**src/rtl/multicycle_adder_pkg.sv**
```systemverilog
`default_nettype none
// =============================================================================
// Module  : multicycle_adder_pkg
// Brief   : State encoding and sizing helpers shared by the multicycle adder.
// Revision: 1.0 - initial release
// =============================================================================
package multicycle_adder_pkg;

  typedef logic [1:0] state_t;

  localparam state_t IDLE = 2'd0;
  localparam state_t ADD  = 2'd1;
  localparam state_t DONE = 2'd2;

  function automatic int calc_nchunk(input int width, input int chunk);
    return width / chunk;
  endfunction

  // A single-chunk configuration still gets a 1-bit index register.
  function automatic int calc_idx_w(input int nchunk);
    return (nchunk > 1) ? $clog2(nchunk) : 1;
  endfunction

endpackage
`default_nettype wire

```
**src/rtl/multicycle_adder_chunk_adder.sv**
```systemverilog
`default_nettype none
// =============================================================================
// Module  : chunk_adder
// Brief   : Combinational CHUNK-bit ripple adder from half-adder pairs; also
//           exposes the carry into the top bit for signed-overflow detection.
// Revision: 1.0 - initial release
// =============================================================================
module chunk_adder #(
  parameter int CHUNK = 4
) (
  input  logic [CHUNK-1:0] a,
  input  logic [CHUNK-1:0] b,
  input  logic             cin,
  output logic [CHUNK-1:0] s,
  output logic             cout,
  output logic             msb_cin
);

  logic w_c;
  logic w_p;
  logic w_g;
  logic w_pc;

  always_comb begin
    w_c     = cin;
    w_p     = 1'b0;
    w_g     = 1'b0;
    w_pc    = 1'b0;
    s       = '0;
    msb_cin = 1'b0;
    for (int i = 0; i < CHUNK; i++) begin
      if (i == CHUNK - 1) begin
        msb_cin = w_c;
      end
      w_p  = a[i] ^ b[i];
      w_g  = a[i] & b[i];
      s[i] = w_p ^ w_c;
      w_pc = w_p & w_c;
      w_c  = w_g | w_pc;
    end
    cout = w_c;
  end

endmodule
`default_nettype wire

```
**src/rtl/multicycle_adder.sv**
```systemverilog
`default_nettype none
// =============================================================================
// Module  : multicycle_adder
// Brief   : WIDTH-bit adder with carry-in, CHUNK bits per cycle, valid/ready
//           on both sides. Optional ovf output via MULTICYCLE_ADDER_OVF_EN.
// Revision: 1.0 - initial release
// =============================================================================
module multicycle_adder
  import multicycle_adder_pkg::*;
#(
  parameter int WIDTH = 16,
  parameter int CHUNK = 4
) (
  input  logic             clk,
  input  logic             rst_n,
  input  logic             in_valid,
  output logic             in_ready,
  input  logic [WIDTH-1:0] a,
  input  logic [WIDTH-1:0] b,
  input  logic             cin,
  output logic             out_valid,
  input  logic             out_ready,
  output logic [WIDTH-1:0] sum,
  output logic             cout
`ifdef MULTICYCLE_ADDER_OVF_EN
  ,
  output logic             ovf
`endif
);

  localparam int NCHUNK = calc_nchunk(WIDTH, CHUNK);
  localparam int IDX_W  = calc_idx_w(NCHUNK);
  localparam logic [IDX_W-1:0] C_LAST_IDX = IDX_W'(NCHUNK - 1);

  generate
    if ((WIDTH % CHUNK) != 0) begin : g_bad_chunk
      $error("multicycle_adder: WIDTH must be a multiple of CHUNK");
    end
  endgenerate

  state_t           r_state;
  logic [IDX_W-1:0] r_idx;
  logic [WIDTH-1:0] r_a;
  logic [WIDTH-1:0] r_b;
  logic [WIDTH-1:0] r_sum;
  logic             r_carry;
  logic             r_cout;

  logic [CHUNK-1:0] w_a_chunk;
  logic [CHUNK-1:0] w_b_chunk;
  logic [CHUNK-1:0] w_s;
  logic             w_cout;
  logic             w_msb_cin;

  // Operand chunk selected by the running index.
  always_comb begin
    w_a_chunk = r_a[CHUNK-1:0];
    w_b_chunk = r_b[CHUNK-1:0];
    for (int i = 0; i < NCHUNK; i++) begin
      if (r_idx == IDX_W'(i)) begin
        w_a_chunk = r_a[i*CHUNK +: CHUNK];
        w_b_chunk = r_b[i*CHUNK +: CHUNK];
      end
    end
  end

  chunk_adder #(
    .CHUNK (CHUNK)
  ) u_chunk_adder (
    .a       (w_a_chunk),
    .b       (w_b_chunk),
    .cin     (r_carry),
    .s       (w_s),
    .cout    (w_cout),
    .msb_cin (w_msb_cin)
  );

`ifdef MULTICYCLE_ADDER_OVF_EN
  logic r_ovf;
  assign ovf = r_ovf;
`else
  logic w_unused_msb_cin;
  assign w_unused_msb_cin = w_msb_cin;
`endif

  always_ff @(posedge clk or negedge rst_n) begin
    if (!rst_n) begin
      r_state <= IDLE;
      r_idx   <= '0;
      r_a     <= '0;
      r_b     <= '0;
      r_sum   <= '0;
      r_carry <= 1'b0;
      r_cout  <= 1'b0;
`ifdef MULTICYCLE_ADDER_OVF_EN
      r_ovf   <= 1'b0;
`endif
    end else begin
      case (r_state)
        IDLE: begin
          if (in_valid) begin
            r_a     <= a;
            r_b     <= b;
            r_carry <= cin;
            r_idx   <= '0;
            r_state <= ADD;
          end
        end
        ADD: begin
          for (int i = 0; i < NCHUNK; i++) begin
            if (r_idx == IDX_W'(i)) begin
              r_sum[i*CHUNK +: CHUNK] <= w_s;
            end
          end
          r_carry <= w_cout;
          r_idx   <= r_idx + 1'b1;
          if (r_idx == C_LAST_IDX) begin
            r_cout  <= w_cout;
`ifdef MULTICYCLE_ADDER_OVF_EN
            r_ovf   <= w_msb_cin ^ w_cout;
`endif
            r_state <= DONE;
          end
        end
        DONE: begin
          if (out_ready) begin
            r_state <= IDLE;
          end
        end
        default: r_state <= IDLE;
      endcase
    end
  end

  assign in_ready  = (r_state == IDLE);
  assign out_valid = (r_state == DONE);
  assign sum       = r_sum;
  assign cout      = r_cout;

endmodule
`default_nettype wire

```
**config.mk**
```make
export PLATFORM = asap7
export DESIGN_NAME = multicycle_adder
export DESIGN_NICKNAME = d
export VERILOG_FILES = /design/src/rtl/multicycle_adder_pkg.sv /design/src/rtl/multicycle_adder_chunk_adder.sv /design/src/rtl/multicycle_adder.sv
export SDC_FILE = /design/constraint.sdc
export NUM_CORES = 1
export LEC_CHECK = 0
export ABC_AREA = 1
export BUFFER_PORTS_ARGS = -buffer_cell BUFx2_ASAP7_75t_R
export CAP_MARGIN = 20
export CORE_ASPECT_RATIO = 1.25
export CORE_MARGIN = 3
export CORE_UTILIZATION = 45
export CORNER = TC
export CTS_CLUSTER_SIZE = 16
export DETAILED_ROUTE_END_ITERATION = 12
export PLACE_DENSITY = 0.71
export SLEW_MARGIN = 15
export SYNTH_ARGS = -nofsm -noshare
export SYNTH_HDL_FRONTEND = slang
export SYNTH_HIERARCHICAL = 1
export SYNTH_MINIMUM_KEEP_SIZE = 0
export SYNTH_SLANG_ARGS = --single-unit
```
**constraint.sdc**
```tcl
# times in ps, capacitances in fF
create_clock -name clk -period 460 [get_ports clk]
set_clock_uncertainty 20 [all_clocks]
set_input_delay 46 -clock clk [delete_from_list [all_inputs] [get_ports clk]]
set_output_delay 46 -clock clk [all_outputs]
set_load 3 [all_outputs]
```
**asap7_excerpts/config.mk**
```make
# Some lines of asap7/config.mk
# A value set with ?= is a default, which the design's own settings replace.
export DONT_USE_CELLS          = *x1p*_ASAP7* *xp*_ASAP7*
export DONT_USE_CELLS          += SDF* ICG*
export PLACE_DENSITY ?= 0.60
export MIN_ROUTING_LAYER       ?= M2
export MIN_CLK_ROUTING_LAYER   ?= M4
export MAX_ROUTING_LAYER       ?= M7
```
**asap7_excerpts/tech.lef**
```lef
# Some lines of asap7/lef/asap7_tech_1x_201209.lef
LAYER M2
  TYPE ROUTING ;
  DIRECTION HORIZONTAL ;
  WIDTH 0.018 ;
  PITCH 0.045 0.036 ;
END M2
LAYER M3
  TYPE ROUTING ;
  DIRECTION VERTICAL ;
  PITCH 0.036 ;
  WIDTH 0.018 ;
END M3
LAYER M4
  TYPE ROUTING ;
  DIRECTION HORIZONTAL ;
  PITCH 0.048 ;
  WIDTH 0.024 ;
END M4
LAYER M5
  TYPE ROUTING ;
  DIRECTION VERTICAL ;
  PITCH 0.048 ;
  WIDTH 0.024 ;
END M5
LAYER M6
  TYPE ROUTING ;
  DIRECTION HORIZONTAL ;
  PITCH 0.064 ;
  WIDTH 0.032 ;
END M6
LAYER M7
  TYPE ROUTING ;
  DIRECTION VERTICAL ;
  PITCH 0.064 ;
  WIDTH 0.032 ;
  TYPE ROUTING ;
  DIRECTION VERTICAL ;
END M7
# Some lines of asap7/lef/asap7sc7p5t_28_R_1x_220121a.lef
SITE asap7sc7p5t
  CLASS CORE ;
  SIZE 0.054 BY 0.270 ;
END asap7sc7p5t
```
**asap7_excerpts/setRC.tcl**
```tcl
# Some lines of asap7/setRC.tcl
# Resistance in kohm and capacitance in fF, per um of wire. Final timing uses extracted values instead.
set_layer_rc -layer M2 -resistance 4.62311E-02 -capacitance 1.84542E-01
set_layer_rc -layer M3 -resistance 3.63251E-02 -capacitance 1.53955E-01
set_layer_rc -layer M4 -resistance 2.03083E-02 -capacitance 1.89434E-01
set_layer_rc -layer M5 -resistance 1.93005E-02 -capacitance 1.71593E-01
set_layer_rc -layer M6 -resistance 1.18619E-02 -capacitance 1.76146E-01
set_layer_rc -layer M7 -resistance 1.25311E-02 -capacitance 1.47030E-01
set_wire_rc -signal -resistance 3.23151E-02 -capacitance 1.73323E-01
set_wire_rc -clock -resistance 5.13971E-02 -capacitance 1.44549E-01
```
**asap7_excerpts/cells.lib**
```liberty
/* An excerpt, not the whole library; the values are those that the flow read. It holds, for a
   selection of cell families, the type with the most total area after synthesis of run 1. It also
   covers part of the worst setup path after synthesis of run 1. Some of that path's arcs have their
   delay table, in full. Units and nominal conditions, the same in each file, are given once.
   Everything else is left out. */
/* asap7/lib/NLDM/asap7sc7p5t_INVBUF_RVT_TT_nldm_220122.lib.gz */
library (asap7sc7p5t_INVBUF_RVT_TT_nldm_211120) {
  delay_model : table_lookup;
  capacitive_load_unit (1,ff);
  leakage_power_unit : "1pW";
  time_unit : "1ps";
  voltage_unit : "1V";
  nom_temperature : 25;
  nom_voltage : 0.7;
  operating_conditions (PVT_0P7V_25C) {
    process : 1;
    temperature : 25;
    voltage : 0.7;
  }
  lu_table_template (delay_template_7x7_x1) {
    variable_1 : input_net_transition;
    variable_2 : total_output_net_capacitance;
  }
  cell (BUFx3_ASAP7_75t_R) {
    area : 0.08748;
    pin (Y) {
      direction : output;
      function : "A";
      timing () {
        related_pin : "A";
        timing_sense : positive_unate;
        timing_type : combinational;
        cell_rise (delay_template_7x7_x1) {
          index_1 ("5, 10, 20, 40, 80, 160, 320");
          index_2 ("1.44, 2.88, 5.76, 11.52, 23.04, 46.08, 92.16");
          values ( \
            "15.3359, 17.743, 21.9643, 29.8402, 45.2127, 75.7325, 136.685", \
            "17.108, 19.5031, 23.7218, 31.6066, 46.9681, 77.5072, 138.462", \
            "20.3993, 22.7706, 26.961, 34.7612, 50.1283, 80.6707, 141.619", \
            "25.6271, 28.069, 32.3295, 40.228, 55.5787, 85.9752, 146.954", \
            "32.6833, 35.2581, 39.5581, 47.4627, 62.842, 93.3083, 154.336", \
            "41.9449, 44.8229, 49.3642, 57.2867, 72.6131, 103.187, 164.469", \
            "53.6869, 56.99, 62.0785, 70.2437, 85.4655, 115.86, 176.886" \
          );
        }
      }
    }
    pin (A) {
      direction : input;
      capacitance : 0.62959;
      rise_capacitance : 0.62959;
      fall_capacitance : 0.629566;
    }
  }
  cell (INVx5_ASAP7_75t_R) {
    area : 0.10206;
    pin (Y) {
      direction : output;
      function : "!A";
      timing () {
        related_pin : "A";
        timing_sense : negative_unate;
        timing_type : combinational;
        cell_rise (delay_template_7x7_x1) {
          index_1 ("5, 10, 20, 40, 80, 160, 320");
          index_2 ("2.88, 5.76, 11.52, 23.04, 46.08, 92.16, 184.32");
          values ( \
            "6.07699, 8.45419, 13.1242, 22.3235, 40.7127, 77.4912, 151.029", \
            "7.86283, 10.3003, 14.9342, 24.1647, 42.5164, 79.2894, 152.796", \
            "10.396, 13.6322, 18.6898, 27.8159, 46.337, 83.1016, 156.507", \
            "13.8627, 18.4145, 25.2708, 35.5422, 53.9914, 90.9095, 164.131", \
            "18.6264, 24.9926, 34.5325, 48.3537, 69.0768, 105.724, 178.865", \
            "25.1195, 33.8131, 47.0481, 66.3447, 94.802, 136.269, 209.942", \
            "34.117, 45.9041, 64.0148, 91.1463, 129.657, 187.087, 271.032" \
          );
        }
      }
    }
    pin (A) {
      direction : input;
      capacitance : 2.90749;
      rise_capacitance : 2.90695;
      fall_capacitance : 2.90749;
    }
  }
}
/* asap7/lib/NLDM/asap7sc7p5t_OA_RVT_TT_nldm_211120.lib.gz */
library (asap7sc7p5t_OA_RVT_TT_nldm_211120) {
  cell (OAI21x1_ASAP7_75t_R) {
    area : 0.11664;
    leakage_power () {
      value : 140.085;
    }
    pin (Y) {
      direction : output;
      function : "(!A1 * !A2) + (!B)";
    }
    pin (A1) {
      direction : input;
      capacitance : 1.1124;
      rise_capacitance : 1.1124;
      fall_capacitance : 1.09705;
    }
    pin (A2) {
      direction : input;
      capacitance : 0.952497;
      rise_capacitance : 0.952497;
      fall_capacitance : 0.952422;
    }
    pin (B) {
      direction : input;
      capacitance : 1.25069;
      rise_capacitance : 1.24855;
      fall_capacitance : 1.25069;
    }
  }
}
/* asap7/lib/NLDM/asap7sc7p5t_SEQ_RVT_TT_nldm_220123.lib */
library (asap7sc7p5t_SEQ_RVT_TT_nldm_220123) {
  lu_table_template (delay_template_7x7) {
    variable_1 : input_net_transition;
    variable_2 : total_output_net_capacitance;
  }
  cell (DFFASRHQNx1_ASAP7_75t_R) {
    area : 0.37908;
    leakage_power () {
      value : 288.555;
    }
    pin (QN) {
      direction : output;
      function : "IQN";
      timing () {
        related_pin : "CLK";
        timing_sense : non_unate;
        timing_type : rising_edge;
        cell_fall (delay_template_7x7) {
          index_1 ("5, 10, 20, 40, 80, 160, 320");
          index_2 ("0.72, 1.44, 2.88, 5.76, 11.52, 23.04, 46.08");
          values ( \
            "52.3163, 58.133, 67.2161, 80.6453, 102.26, 141.037, 216.121", \
            "54.0278, 59.8579, 68.9454, 82.3745, 103.994, 142.767, 217.848", \
            "57.3852, 63.2169, 72.3062, 85.7377, 107.359, 146.133, 221.215", \
            "63.0432, 68.8819, 77.9739, 91.4094, 113.046, 151.79, 226.828", \
            "71.2421, 77.1001, 86.1947, 99.6339, 121.274, 160.028, 235.072", \
            "82.509, 88.3227, 97.4044, 110.844, 132.466, 171.227, 246.26", \
            "97.6352, 103.419, 112.47, 125.896, 147.549, 186.348, 261.403" \
          );
        }
      }
    }
    pin (CLK) {
      direction : input;
      capacitance : 0.462899;
      rise_capacitance : 0.462899;
      fall_capacitance : 0.461096;
    }
    pin (D) {
      direction : input;
      capacitance : 0.561679;
      rise_capacitance : 0.561679;
      fall_capacitance : 0.558755;
    }
    pin (RESETN) {
      direction : input;
      capacitance : 0.73979;
      rise_capacitance : 0.73979;
      fall_capacitance : 0.737324;
    }
    pin (SETN) {
      direction : input;
      capacitance : 1.07945;
      rise_capacitance : 1.07724;
      fall_capacitance : 1.07945;
    }
    ff (IQN,IQNN) {
      clear : "!SETN";
      clocked_on : "CLK";
      next_state : "!D";
      preset : "!RESETN";
    }
  }
}
/* asap7/lib/NLDM/asap7sc7p5t_SIMPLE_RVT_TT_nldm_211120.lib.gz */
library (asap7sc7p5t_SIMPLE_RVT_TT_nldm_211120) {
  cell (NAND2x1_ASAP7_75t_R) {
    area : 0.08748;
    leakage_power () {
      value : 91.2355;
    }
    pin (Y) {
      direction : output;
      function : "(!A) + (!B)";
    }
    pin (A) {
      direction : input;
      capacitance : 0.990183;
      rise_capacitance : 0.990183;
      fall_capacitance : 0.953971;
    }
    pin (B) {
      direction : input;
      capacitance : 0.990331;
      rise_capacitance : 0.988843;
      fall_capacitance : 0.990331;
    }
  }
}
```
After elaboration in Yosys (flattened, before gate mapping)
Cells that the tools add are included.
Storage, ports and cells
  bits in registers: 54
  input bits: 37
  output and inout port bits: 19
  logic and storage cells: 63
Cells by class
  $add $sub $neg: 1
  equality and inequality tests: 8
  mux-type cells: 14
  bitwise logic cells: 20
  reductions and logical operators: 10
Operators by type and width (count)
  4-bit 2-to-1 mux: 6
  2-bit AND reduction: 6
  1-bit AND: 8
  2-bit 2-to-1 mux: 4
  1-bit bitwise XOR: 8
  2-bit == test (second input constant): 3
  2-bit one-hot mux with 3 select lines: 1
  2-bit by 1-bit == test with 1-bit output (second input constant): 2
  2-bit zero test: 2
  2-bit != test (second input constant): 2
  1-bit OR: 4
  2-bit one-hot mux with 2 select lines: 1
  3-bit AND reduction: 1
  2-bit by 1-bit adder with 2-bit output (second input constant): 1
  2-bit by 1-bit != test with 1-bit output (second input constant): 1
  1-bit one-hot mux with 2 select lines: 1
  2-bit nonzero test: 1
  1-bit 2-to-1 mux: 1

Logic depth before layout (Yosys ltp)
Gate-level depths: netlist of run 1.
  word-level depth: 14
  gate-level depth with buffers: 17
  gate-level depth less buffers: 16

By module
The synthesis of run 1 kept the hierarchy.
By module, submodules not included
  multicycle_adder: times used 1, cells each 288, area an instance 42.807 um^2, sequential area each 20.470 um^2
  chunk_adder: times used 1, cells each 12, area an instance 1.400 um^2, sequential area each 0.000 um^2

Worst setup path before layout of run 1
OpenSTA, ideal clock, no wires.
  kind: register -> register
  from: register r_idx[1]
  to: register r_sum[7] (netlist: sum[7])
  arrival time: 430.4 ps
  path slack: -12.1 ps
  cell stages (with the launch flop): 18
  clock period less this slack: 472.1 ps
  path through: DFFASRHQNx1 -> BUFx6f -> INVx5 -> BUFx3 -> OAI21x1 -> OAI21x1 -> OAI21x1 -> FAx1 -> INVx3 -> FAx1 -> INVx3 -> FAx1 -> INVx3 -> FAx1 -> INVx3 -> INVx1 -> OR3x1 -> NAND2x1
Between the ends
  cells in the longest elaborated chain, start to end: 12
RTL lines
  from (decl): RTL line multicycle_adder.sv:42  | logic [IDX_W-1:0] r_idx;
  from (signal assigned): RTL line multicycle_adder.sv:116  | r_idx <= r_idx + 1'b1;
  2-bit by 1-bit == test with 1-bit output: RTL line multicycle_adder.sv:60  | if (r_idx == IDX_W'(i)) begin
  4-bit 2-to-1 mux (2 in series): RTL line multicycle_adder.sv:60
  4-bit 2-to-1 mux *: RTL line multicycle_adder.sv:60
  net w_a_chunk[0]: RTL line multicycle_adder.sv:49  | logic [CHUNK-1:0] w_a_chunk;
  1-bit bitwise XOR: RTL line multicycle_adder_chunk_adder.sv:35  | w_p = a[i] ^ b[i];
  1-bit AND: RTL line multicycle_adder_chunk_adder.sv:38  | w_pc = w_p & w_c;
  1-bit OR *: RTL line multicycle_adder_chunk_adder.sv:39  | w_c = w_g | w_pc;
  1-bit AND *: RTL line multicycle_adder_chunk_adder.sv:38
  1-bit OR *: RTL line multicycle_adder_chunk_adder.sv:39
  1-bit AND *: RTL line multicycle_adder_chunk_adder.sv:38
  1-bit OR *: RTL line multicycle_adder_chunk_adder.sv:39
  net w_msb_cin: RTL line multicycle_adder.sv:53  | logic w_msb_cin;
  1-bit bitwise XOR *: RTL line multicycle_adder_chunk_adder.sv:37  | s[i] = w_p ^ w_c;
  net w_s[3]: RTL line multicycle_adder.sv:51  | logic [CHUNK-1:0] w_s;
  to (signal, indexed assignment): RTL line multicycle_adder.sv:112  | r_sum[i*CHUNK +: CHUNK] <= w_s;
  to (decl): RTL line multicycle_adder.sv:45  | logic [WIDTH-1:0] r_sum;
Mark *: on every way through the listed nets, which the timed path passes. The rest lies on a longest branch.
A chain may end at the register's enable or synchronous reset.

Worst setup path after layout of run 1
Same ends and word-level chain as after synthesis.

Use of the excerpt's cells after synthesis of run 1
Cells by type
  DFFASRHQNx1: count 54, area of all instances 20.470 um^2
  OAI21x1: count 59, area of all instances 6.882 um^2
  NAND2x1: count 55, area of all instances 4.811 um^2
  BUFx3: count 3, area of all instances 0.262 um^2
  INVx5: count 1, area of all instances 0.102 um^2
  types not in the excerpt (21): count 128, area of all instances 11.679 um^2
  total: count 300, area of all instances 44.207 um^2

Slew, load and delay along the worst setup path after synthesis of run 1
OpenSTA, ideal clock, no wires.
Launch
  kind: register -> register
  clock arrival at the launching flip-flop: 0.0 ps
Arcs
  DFFASRHQNx1: pins CLK->QN, edges rise->fall, input slew 0.0 ps, load 1.20 fF, cell delay 54.5 ps, output arrival 54.5 ps
  BUFx6f: pins A->Y, edges fall->fall, input slew 25.6 ps, load 8.32 fF, cell delay 26.9 ps, output arrival 81.4 ps
  INVx5: pins A->Y, edges fall->rise, input slew 14.5 ps, load 7.09 fF, cell delay 12.9 ps, output arrival 94.3 ps
  BUFx3: pins A->Y, edges rise->rise, input slew 16.2 ps, load 12.14 fF, cell delay 34.4 ps, output arrival 128.7 ps
  OAI21x1: pins B->Y, edges rise->fall, input slew 39.4 ps, load 1.25 fF, cell delay 18.4 ps, output arrival 147.1 ps
  OAI21x1: pins B->Y, edges fall->rise, input slew 20.4 ps, load 0.95 fF, cell delay 10.8 ps, output arrival 157.9 ps
  OAI21x1: pins A2->Y, edges rise->fall, input slew 19.5 ps, load 1.83 fF, cell delay 14.6 ps, output arrival 172.5 ps
  FAx1: pins A->CON, edges fall->rise, input slew 18.0 ps, load 1.77 fF, cell delay 31.7 ps, output arrival 204.2 ps
  INVx3: pins A->Y, edges rise->fall, input slew 50.9 ps, load 1.49 fF, cell delay 11.9 ps, output arrival 216.1 ps
  FAx1: pins CI->CON, edges fall->rise, input slew 13.5 ps, load 1.77 fF, cell delay 29.6 ps, output arrival 245.6 ps
  INVx3: pins A->Y, edges rise->fall, input slew 50.9 ps, load 1.49 fF, cell delay 11.9 ps, output arrival 257.6 ps
  FAx1: pins CI->CON, edges fall->rise, input slew 13.5 ps, load 1.77 fF, cell delay 29.6 ps, output arrival 287.1 ps
  INVx3: pins A->Y, edges rise->fall, input slew 50.9 ps, load 1.49 fF, cell delay 11.9 ps, output arrival 299.0 ps
  FAx1: pins CI->SN, edges fall->fall, input slew 13.5 ps, load 1.77 fF, cell delay 59.0 ps, output arrival 358.1 ps
  INVx3: pins A->Y, edges fall->rise, input slew 44.7 ps, load 1.80 fF, cell delay 14.6 ps, output arrival 372.6 ps
  INVx1: pins A->Y, edges rise->fall, input slew 16.5 ps, load 2.20 fF, cell delay 14.8 ps, output arrival 387.5 ps
  OR3x1: pins C->Y, edges fall->fall, input slew 18.3 ps, load 0.99 fF, cell delay 32.1 ps, output arrival 419.6 ps
  NAND2x1: pins B->Y, edges fall->rise, input slew 14.4 ps, load 0.56 fF, cell delay 10.8 ps, output arrival 430.4 ps
End of the path
  arrival time: 430.4 ps
  data required time: 418.4 ps
  path slack: -12.1 ps

==> results of run 1 <==
-- through the flow --
step | hold WS [ps] | total power, mW | instance area (um2) | util (%)
finish | 0.0797 | 1.00 | 56.5 | 59.5
CTS | 0.0700 | 1.00 | 55.6 | 58.5
floorplan | 4.84 | 0.813 | 46.7 | -
detailed placement | 37.1 | 0.920 | 51.8 | 54.5
global placement | 36.5 | 0.913 | 51.8 | 54.5
global route | 0.223 | 1.05 | 56.5 | 59.5
-- path summary, 6_finish.rpt --
| path | startpoint | slack [ps] | end | cells after the start |
|---|---|---|---|---|
| worst min-delay path | a[5] | 0.08 | r_a[5]$_DFFE_PN0P_ | 4 |
| worst max register to register | r_idx[1]$_DFFE_PN0P_ | -3 | sum[7]$_DFFE_PN0P_ | 15 |
| min in group asynchronous | rst_n | 9 | sum[14]$_DFFE_PN0P_ | 1 |
| worst max-delay path | r_idx[1]$_DFFE_PN0P_ | -3 | sum[7]$_DFFE_PN0P_ | 15 |
| max in group asynchronous | rst_n | 362 | r_idx[1]$_DFFE_PN0P_ | 1 |
| worst min register to register | r_a[2]$_DFFE_PN0P_ | 35 | r_a[2]$_DFFE_PN0P_ | 1 |
-- where the power goes --
part	internal [mW]	switching, mW	total (mW)	leakage (nW)
combinational	0.251	0.393	0.644	25.3
clock	0.0281	0.0415	0.0695	0.912
sequential	0.235	0.0537	0.288	9.23
-- worst min-delay path: cells and delay by family --
| kind | cells | cell delay (ps) |
|---|---|---|
| buf+inv | 2 | 32 |
| simple gates | 1 | 12 |
| compound gates | 1 | 8 |
-- registers in the layout, summed over array words and instances, names as in the netlist --
name and cells:
cout 1, r_state 2, r_b 16, sum 16
r_idx 2, r_a 16, r_carry 1
-- synthesized netlist by cell type --
cell type     n  area, um2
INVx5         1      0.102
DFFASRHQNx1  54       20.5
INVx3         9      0.656
NAND2x2       3      0.437
AO21x1       11      0.962
BUFx2         2      0.146
NOR2x1       16       1.40
AND2x2        1     0.0875
AO22x1        1      0.131
AOI21x1       7      0.816
OAI21x1      59       6.88
BUFx6f        3      0.437
INVx2         1     0.0583
NAND2x1      55       4.81
OR3x1        16       1.40
BUFx4f        4      0.467
INVx1        37       1.62
INVx4         1     0.0875
AND3x4        1      0.204
NAND3x1       1      0.160
NOR3x1        5      0.802
XOR2x2        1      0.160
BUFx12f       3      0.787
FAx1          4      0.816
TIEHIx1       1     0.0437
BUFx3         3      0.262
-- cell usage in the layout (no fill, tap or decap) --
master	netlist	layout
NAND2x1	55	55
AND2x2	1	1
BUFx3	3	14
AO21x1	11	11
AND3x4	1	1
TIEHIx1	1	54
NOR2x1	16	15
BUFx2	2	100
DFFASRHQNx1	54	54
AOI21x1	7	7
BUFx6f	3	3
NAND2x2	3	3
NAND3x1	1	1
XOR2x2	1	1
FAx1	4	4
INVx2	1	2
INVx5	1	1
AO22x1	1	1
OR3x1	16	16
INVx1	37	36
BUFx8	0	1
NOR3x1	5	5
INVx4	1	1
INVx3	9	10
NOR2x2	0	1
OAI21x1	59	59
BUFx4	0	5
-- logic make-up after synthesis --
group                    after synthesis
adder cells (fa/ha/maj)                4
AND/OR/NAND/NOR                       98
XOR/XNOR                               1
AO/OA/AOI/OAI                         78
buffers and inverters                 64
other                                  1
flip-flops                            54
-- area by class of cell --
cell class	count	area [um2]	area share (%)
Tap cell	80	2.33	4.13
Inverter	49	2.54	4.49
Tie cell	54	2.36	4.18
Sequential cell	54	20.5	36.2
Multi-Input combinational cell	181	19.1	33.8
Clock inverter	1	0.0729	0.129
Clock buffer	6	0.685	1.21
Timing Repair Buffer	117	8.95	15.8
-- metal layers --
layer  part of all wire, %  vias to the layer above
M5                     7.1                        0
M2                      36                     1565
M1                       -                     1197
M6                       0                        0
M3                      47                      148
M4                      10                       37
M7                       0                        -
-- what timing repair did --
item                                    4_1_cts  5_1_grt
endpoints found under the setup margin        4        4
endpoints found under the hold margin        34        9
setup buffers                                 4        3
pin swaps                                     1        0
hold buffers                                 36        9
resized for setup                             0        0
cloned                                        0        0
==> qor.yml, run 1 <==
routing:
  wl_per_cell_um: 1.59
  firstDrtPassIters: 4
  wl_m2_um: 311
  drc: 0
  m3WireLength_um: 400
  drt-total-wl_um: 860
  wl_m4_um: 87
  viasPerCell: 5.44
  first_iter_violations: 31
  ant_nets: 0
  dr_total_vias: 2947
cells_and_area:
  drive_gt1_share_pct: 31.2
  syn_to_final_growth_pct: 27.9
  diodes: 0
  fillers: 521
  nets: 503
  finalNonFillerCells: 542
global_routing:
  busiest_layer: "M2"
  use_m3_pct: 7.99
  grtUsagem4_pct: 1.81
  overflow: 0
  grt_util_all_layers_pct: 4.20
  grt_pass1_vias: 2851
  grt_use_m2_pct: 8.72
  grt_pass1_wl_um: 1390
  grt_max_degree: 66
worst_setup_path:
  crit_path_cell_trace: "BUFx6f -> XOR2x2 -> NOR2x1 -> OAI21x1 -> FAx1 -> INVx3 -> FAx1 -> INVx3 -> FAx1 -> INVx3 -> FAx1 -> INVx3 -> INVx2 -> OR3x1 -> NAND2x1"
  path_max_fanout: 5
  cp-end-kind: "flip-flop"
  worstPathRequired_ps: 481
  critPathSlowestCell: "DFFASRHQNx1"
  cp.buffers_inverters: 6
  crit_type: "flip-flop to flip-flop"
  start_kind: "flip-flop"
  cp_top_family: "adder cells"
  slowest_delay_ps: 81
  crit_arrival_ps: 485
sta:
  period_needed_ps: 463
  period_share_pct: 101
  fmax_ghz: 2.16
  max_slew_margin_pct: 25.9
  drv_slew: 0
  worst_pin_slew_ps: 237
  hold_violations: 0
  rsz0062_at_grt: "yes"
  setup_viol: 2
  fin_ws_ps: -3.20
  fin_setup_tns_ps: -5.53
die:
  die_h_um: 17.1
  dieArea_um2: 254
  die_w_um: 14.9
  initial_core_util_pct: 46.5
  top_level_ports: 56
  num_rows: 40
  coreArea_um2: 95.1
pwr:
  p_per_area_mw_per_mm2: 17700
  ir_drop_mv: 4.90
  p_leak_nw: 35.5
cts:
  htreeDepth: 2
  clock-root-buffer: "BUFx4"
  cts_num_sinks: 54
  clk_pin_slew_ps: 29
  clk_path_buf_depth: 2
  clk_latency_ps: 59
  cts_tree: "built"
  cts_buffers: 5
logic_synthesis:
  synth-seq-area-share_pct: 46.3
  synthAdderAreaFrac_pct: 1.85
  syn_area_um2: 44.2
  synth_compound_area_share_pct: 19.9
  synth-xor-area-share_pct: 0.363
  ys_seq_elements: 54
  synthSimpleGateAreaFrac_pct: 21.0
  synth_cells: 300
  synth_comb_area_leader: "simple AND/OR/NAND/NOR gates"
  yosysWarningCount: 33
  ys_types: 26
  syn_area_per_cell_um2: 0.147
status:
  violations: "negative setup slack"
  outcome: "complete, but fails checks"
placement:
  gp_congestion: 0.550
  port_buffers: 55
  placed_cells: 483
  dp_hpwl_um: 679
  dpl_worst_slack_ps: -13.0
worst_hold_path:
  hold_class: "input pin to flip-flop"
run:
  max_cap_violations: 0
(Power assumes the default switching activity.)
==> run 2: changes to the inputs <==
- CORE_UTILIZATION: 45 -> 62
- MAX_ROUTING_LAYER: unset -> M5
- PLACE_DENSITY: 0.71 -> 0.88
- clock period: 460 -> 560 ps (I/O delays scaled with it)
==> qor.yml, run 2 (same netlist as run 1, synthesis figures left out) <==
status:
  outcome: "finished clean"
sta:
  fin_ws_ps: 44.0  # +47.2 ps
  period_share_pct: 92.1  # -8.6 points
  hold_violations: 0  # unchanged
  fin_setup_tns_ps: 0  # +5.53 ps
  setup_viol: 0  # -2
  drv_slew: 0  # unchanged
  worst_pin_slew_ps: 235  # -1.70 ps
  rsz0062_at_grt: "no"
  fmax_ghz: 1.94  # -10%
  max_slew_margin_pct: 26.4  # +0.53 points
  period_needed_ps: 516  # +52.8 ps
routing:
  dr_total_vias: 2891  # -1.9%
  wl_per_cell_um: 1.62  # +2.3%
  firstDrtPassIters: 4  # unchanged
  ant_nets: 0  # unchanged
  viasPerCell: 5.74  # +5.5%
  first_iter_violations: 117  # +280%
  drc: 0  # unchanged
  drt-total-wl_um: 818  # -4.9%
die:
  initial_core_util_pct: 64.2  # +18 points
  num_rows: 34  # -15%
  top_level_ports: 56  # unchanged
  die_h_um: 15.4  # -9.6%
  coreArea_um2: 68.9  # -28%
  die_w_um: 13.6  # -8.8%
  dieArea_um2: 209  # -18%
run:
  max_cap_violations: 0  # unchanged
worst_setup_path:
  crit_arrival_ps: 538  # +53 ps
  start_kind: "flip-flop"
  critPathSlowestCell: "DFFASRHQNx1"
  cp-end-kind: "flip-flop"
  path_max_fanout: 15  # +10
  slowest_delay_ps: 83  # +2 ps
  cp.buffers_inverters: 6  # unchanged
  cp.depth: 15  # unchanged
  worst_r2r_path_depth: 15  # unchanged
  crit_path_cell_trace: "BUFx3 -> XOR2x2 -> NOR2x1 -> OAI21x1 -> FAx1 -> INVx3 -> FAx1 -> INVx3 -> FAx1 -> INVx3 -> FAx1 -> INVx3 -> INVx1 -> OR3x1 -> NAND2x1"
  worstPathRequired_ps: 582  # +101 ps
  cp_top_family: "adder cells"
  crit_type: "flip-flop to flip-flop"
cts:
  htreeDepth: 2  # unchanged
  cts_buffers: 5  # unchanged
  clk_latency_ps: 59  # about the same
  cts_num_sinks: 54  # unchanged
  clock-root-buffer: "BUFx2"
  cts_tree: "built"
  clk_pin_slew_ps: 47  # +18 ps
  clk_path_buf_depth: 2  # unchanged
cells_and_area:
  fillers: 344  # -34%
  nets: 476  # -5.4%
  drive_gt1_share_pct: 26.6  # -4.6 points
  most-common-layout-cells: "BUFx2 (93), OAI21x1 (59), NAND2x1 (55)"
  final_core_util_pct: 78.1  # +19 points
  syn_to_final_growth_pct: 21.8
  final_common_cell: "BUFx2"
  diodes: 0  # unchanged
pwr:
  p_leak_nw: 32.6  # -8.3%
  p_per_area_mw_per_mm2: 14300  # -19%
  ir_drop_mv: 4.64  # -5.2%
global_routing:
  grt_pass1_vias: 2691  # -5.6%
  overflow: 0  # unchanged
  grt_pass1_wl_um: 1360  # -2.7%
  grt_max_degree: 66  # unchanged
  grt_util_all_layers_pct: 6.39  # +2.2 points
worst_hold_path:
  hold_class: "input pin to flip-flop"
  min_path_cells: 5  # +1
placement:
  dp_hpwl_um: 650  # -4.2%
  dpl_worst_slack_ps: 50.8  # +63.7 ps
  port_buffers: 55  # unchanged
  gp_congestion: 0.610  # +11%
==> run 2: timing repair <==
item	in CTS	in global routing
setup buffers	0	0
endpoints found under the hold margin	33	0
resized for setup	0	0
hold buffers	33	0
==> run 2: final timing paths <==
path                                       from                  end  slack, ps
setup / recovery           r_idx[1]$_DFFE_PN0P_  sum[11]$_DFFE_PN0P_         44
hold / removal                              cin  r_carry$_DFFE_PN0P_          4
setup reg to reg           r_idx[1]$_DFFE_PN0P_  sum[11]$_DFFE_PN0P_         44
hold reg to reg             r_a[13]$_DFFE_PN0P_  r_a[13]$_DFFE_PN0P_         34
max in group asynchronous                 rst_n   r_b[5]$_DFFE_PN0P_        455
min in group asynchronous                 rst_n  r_a[15]$_DFFE_PN0P_         14
==> run 2: layer usage <==
metal	GRT usage [%]	vias up	wire, um
M1	-	1144	-
M6	-	0	0
M2	10.4	1559	293
M7	-	-	0
M3	9.36	159	388
M5	1.77	0	38
M4	2.49	29	98
==> run 2: area by class of cell <==
| class | instances | area, um2 | area share [%] |
|---|---|---|---|
| Clock buffer | 7 | 0.744 | 1.38 |
| Clock inverter | 1 | 0.0875 | 0.163 |
| Inverter | 49 | 2.52 | 4.69 |
| Multi-Input combinational cell | 181 | 19.1 | 35.4 |
| Sequential cell | 54 | 20.5 | 38.0 |
| Tap cell | 68 | 1.98 | 3.68 |
| Tie cell | 54 | 2.36 | 4.39 |
| Timing Repair Buffer | 90 | 6.59 | 12.2 |
==> run 2: metrics by stage <==
step	std cells	area [um2]	total power [mW]	hold WS (ps)
after detailed placement	463	50.6	0.714	36.4
after floorplan	353	46.5	0.663	14.8
after global placement	463	50.6	0.705	36.3
after global routing	504	53.8	0.805	1.39
final	504	53.8	0.770	3.61
after CTS	504	53.8	0.773	2.30
==> run 2: worst min-delay path, delay by kind of cell <==
| kind | cells | cell delay (ps) |
|---|---|---|
| AOI/OAI and AO/OA | 3 | 24 |
| buffers and inverters | 2 | 23 |
==> run 2: report_power, final <==
group,total (mW),leakage [nW],internal [mW],switching [mW]
Clock,0.0588,0.989,0.0235,0.0352
Sequential,0.236,9.23,0.192,0.0443
Combinational,0.475,22.3,0.165,0.310
Total,0.770,32.6,0.380,0.390
==> run 3: changes to the inputs <==
- ABC_AREA: 1 -> 0
- CORE_UTILIZATION: 62 -> 61
==> qor.yml, run 3 <==
status:
  outcome: "finished clean"
worst_setup_path:
  path_max_fanout: 16  # +1
  crit_type: "flip-flop to flip-flop"
  worstPathRequired_ps: 585  # +3 ps
  crit_arrival_ps: 533  # -5 ps
  cp-end-kind: "flip-flop"
  start_kind: "flip-flop"
die:
  coreArea_um2: 65.0  # -5.7%
  num_rows: 33  # -2.9%
  die_h_um: 15.2  # -1.7%
  die_w_um: 13.3  # -1.5%
  dieArea_um2: 203  # -3.2%
  top_level_ports: 56  # unchanged
  initial_core_util_pct: 63.3  # -0.83 points
routing:
  dr_total_vias: 2874  # -0.59%
  top_layer: "M5"
  drt-total-wl_um: 854  # +4.4%
  firstDrtPassIters: 4  # unchanged
  m3WireLength_um: 431  # +11%
  wl_m4_um: 99  # +1.0%
  viasPerCell: 6.06  # +5.7%
  first_iter_violations: 126  # +7.7%
  ant_nets: 0  # unchanged
  wl_m2_um: 278  # -5.1%
  drc: 0  # unchanged
  wl_per_cell_um: 1.80  # +11%
pwr:
  p_int_uw: 414  # +9.0%
  switching_share_pct: 42.3  # -8.4 points
  finalPower_uw: 718  # -6.8%
  p_per_area_mw_per_mm2: 14200  # -0.56%
  pwr-share-comb_pct: 58.3  # -3.4 points
  ir_drop_mv: 3.98  # -14%
  p_sw_uw: 303  # -22%
  p_leak_nw: 31.5  # -3.2%
  sequentialPowerShare_pct: 33.6  # +2.9 points
  clockPowerShare_pct: 8.1  # +0.5 points
logic_synthesis:
  yosysTopAreaCell: "DFFASRHQNx1"
  synth_top_area_share_pct: 49.8  # +3.5 points
  synth.most_common_cell: "DFFASRHQNx1"
  syn_area_um2: 41.1  # -7.0%
  ys_types: 29  # +12%
  synth_comb_area_leader: "compound AO/OA/AOI/OAI gates"
  synth_async_sr_flop_share_pct: 100  # unchanged
  synth_common_cells: "DFFASRHQNx1 (54), AO21x2 (33), NOR2x1 (32)"
  synth_compound_area_share_pct: 19.9  # +0.034 points
  syn_area_per_cell_um2: 0.151  # +2.6%
  yosysWarningCount: 33  # unchanged
  synth-seq-area-share_pct: 49.8  # +3.5 points
  synth_ff_type: "DFFASRHQNx1"
  synthSimpleGateAreaFrac_pct: 17.3  # -3.8 points
  synthAdderAreaFrac_pct: 1.99  # +0.14 points
  synthTopCellsByArea: "DFFASRHQNx1 (50%), AO21x2 (8.2%), NOR2x1 (6.8%)"
  synth-xor-area-share_pct: 0  # -0.36 points
  synth_cells: 272  # -9.3%
  ys_seq_elements: 54  # unchanged
placement:
  port_buffers: 55  # unchanged
  dp_hpwl_um: 632  # -2.7%
  placed_area_um2: 47.2  # -6.6%
  dpl_worst_slack_ps: 57.2  # +6.43 ps
  gp_congestion: 0.609  # -0.18%
cells_and_area:
  most-common-layout-cells: "BUFx2 (94), DFFASRHQNx1 (54), TIEHIx1 (54)"
  drive_gt1_share_pct: 41.4  # +15 points
  fin_area_um2: 50.5  # -6.3%
  nets: 448  # -5.9%
  syn_to_final_growth_pct: 22.7
  final_common_cell: "BUFx2"
  diodes: 0  # unchanged
sta:
  hold_violations: 0  # unchanged
  worst_pin_slew_ps: 229  # -6.95 ps
  period_share_pct: 90.6  # -1.5 points
  fmax_ghz: 1.97  # +1.6%
  setup_viol: 0  # unchanged
  rsz0062_at_grt: "no"
  drv_slew: 0  # unchanged
  period_needed_ps: 508  # -8.35 ps
  max_slew_margin_pct: 28.6  # +2.2 points
  whs_ps: 4.94  # +1.33 ps
  fin_ws_ps: 52.4  # +8.35 ps
  fin_setup_tns_ps: 0  # unchanged
global_routing:
  grt_pass1_vias: 2749  # +2.2%
  grt_max_degree: 65  # -1.5%
  overflow: 0  # unchanged
  grt_pass1_wl_um: 1380  # +1.5%
  grt_util_all_layers_pct: 6.76  # +0.37 points
cts:
  ctsResizeCount: 0  # unchanged
  htreeDepth: 2  # unchanged
  cts_buffers: 5  # unchanged
  cts_tree: "built"
  clk_path_buf_depth: 2  # unchanged
  clk_pin_slew_ps: 44  # -3 ps
  cts_num_sinks: 54  # unchanged
  clock-root-buffer: "BUFx2"
  clk_latency_ps: 59  # about the same
worst_hold_path:
  hold_class: "input pin to flip-flop"
run:
  max_cap_violations: 0  # unchanged
-- run 3: cell types whose count changed in the layout (fill, tap and decap cells not counted), moves of 10 or more --
cell     previous run  this run
AND4x1              0        10
NAND2x1            55         9
AO21x1             11        22
OR3x1              16         0
AO21x2              0        33
OAI21x1            59         9
NOR2x1             16        32
-- run 3: final timing paths --
| path | from | depth (start not counted) | to | slack (ps) |
|---|---|---|---|---|
| setup reg to reg | r_idx[0]$_DFFE_PN0P_ | 13 | sum[15]$_DFFE_PN0P_ | 52 |
| hold reg to reg | sum[4]$_DFFE_PN0P_ | 2 | sum[4]$_DFFE_PN0P_ | 48 |
| hold / removal | in_valid | 3 | r_state[0]$_DFFE_PN0P_ | 5 |
| max in group asynchronous | rst_n | 1 | r_b[5]$_DFFE_PN0P_ | 455 |
| min in group asynchronous | rst_n | 1 | sum[0]$_DFFE_PN0P_ | 19 |
| setup / recovery | r_idx[0]$_DFFE_PN0P_ | 13 | sum[15]$_DFFE_PN0P_ | 52 |
-- run 3: logic make-up after synthesis --
family,after synthesis
AO/OA/AOI/OAI,80
AND/OR/NAND/NOR,77
buffers and inverters,56
flip-flops,54
adder cells (fa/ha/maj),4
other,1
-- run 3: metrics by stage --
step / std cells / util (%)
after floorplan: 325 / -
final: 474 / 77.7
after detailed placement: 433 / 72.7
after global routing: 474 / 77.7
after CTS: 474 / 77.7
after global placement: 433 / 72.7
-- run 3: power by group through the flow --
stage / clock network (mW) / registers [mW] / logic [mW]
CTS: 0.0584 / 0.241 / 0.418
global placement: 0 / 0.245 / 0.408
global route: 0.0608 / 0.245 / 0.440
detailed placement: 0 / 0.245 / 0.413
floorplan: 0 / 0.230 / 0.391
finish: 0.0579 / 0.241 / 0.418
-- run 3: cell type report --
cell class	instances	area (um2)
Sequential cell	54	20.5
Multi-Input combinational cell	161	16.1
Fill cell	338	14.5
Timing Repair Buffer	92	6.77
Tie cell	54	2.36
Inverter	39	2.01
Tap cell	66	1.92
Clock buffer	8	0.816
-- run 3: metal layers --
layer / GRT usage (%) / vias to the layer above
M2: 9.93 / 1532
M1: - / 1103
M4: 2.53 / 33
M5: 1.81 / 0
M7: - / -
M6: - / 0
M3: 10.9 / 206
-- run 3: worst max-delay path: stages, from the launching register on --
cell and delay (ps):
DFFASRHQNx1 118, INVx3 50, OAI21x1 16, AO21x1 28, FAx1 35, INVx3 12, FAx1 30, INVx3 12
FAx1 30, INVx3 12, FAx1 61, INVx3 19, AND4x1 32, AO21x2 17
-- run 3: what timing repair did --
item | 4_1_cts | 5_1_grt
hold buffers | 33 | 0
setup buffers | 0 | 0
endpoints found under the hold margin | 33 | 0
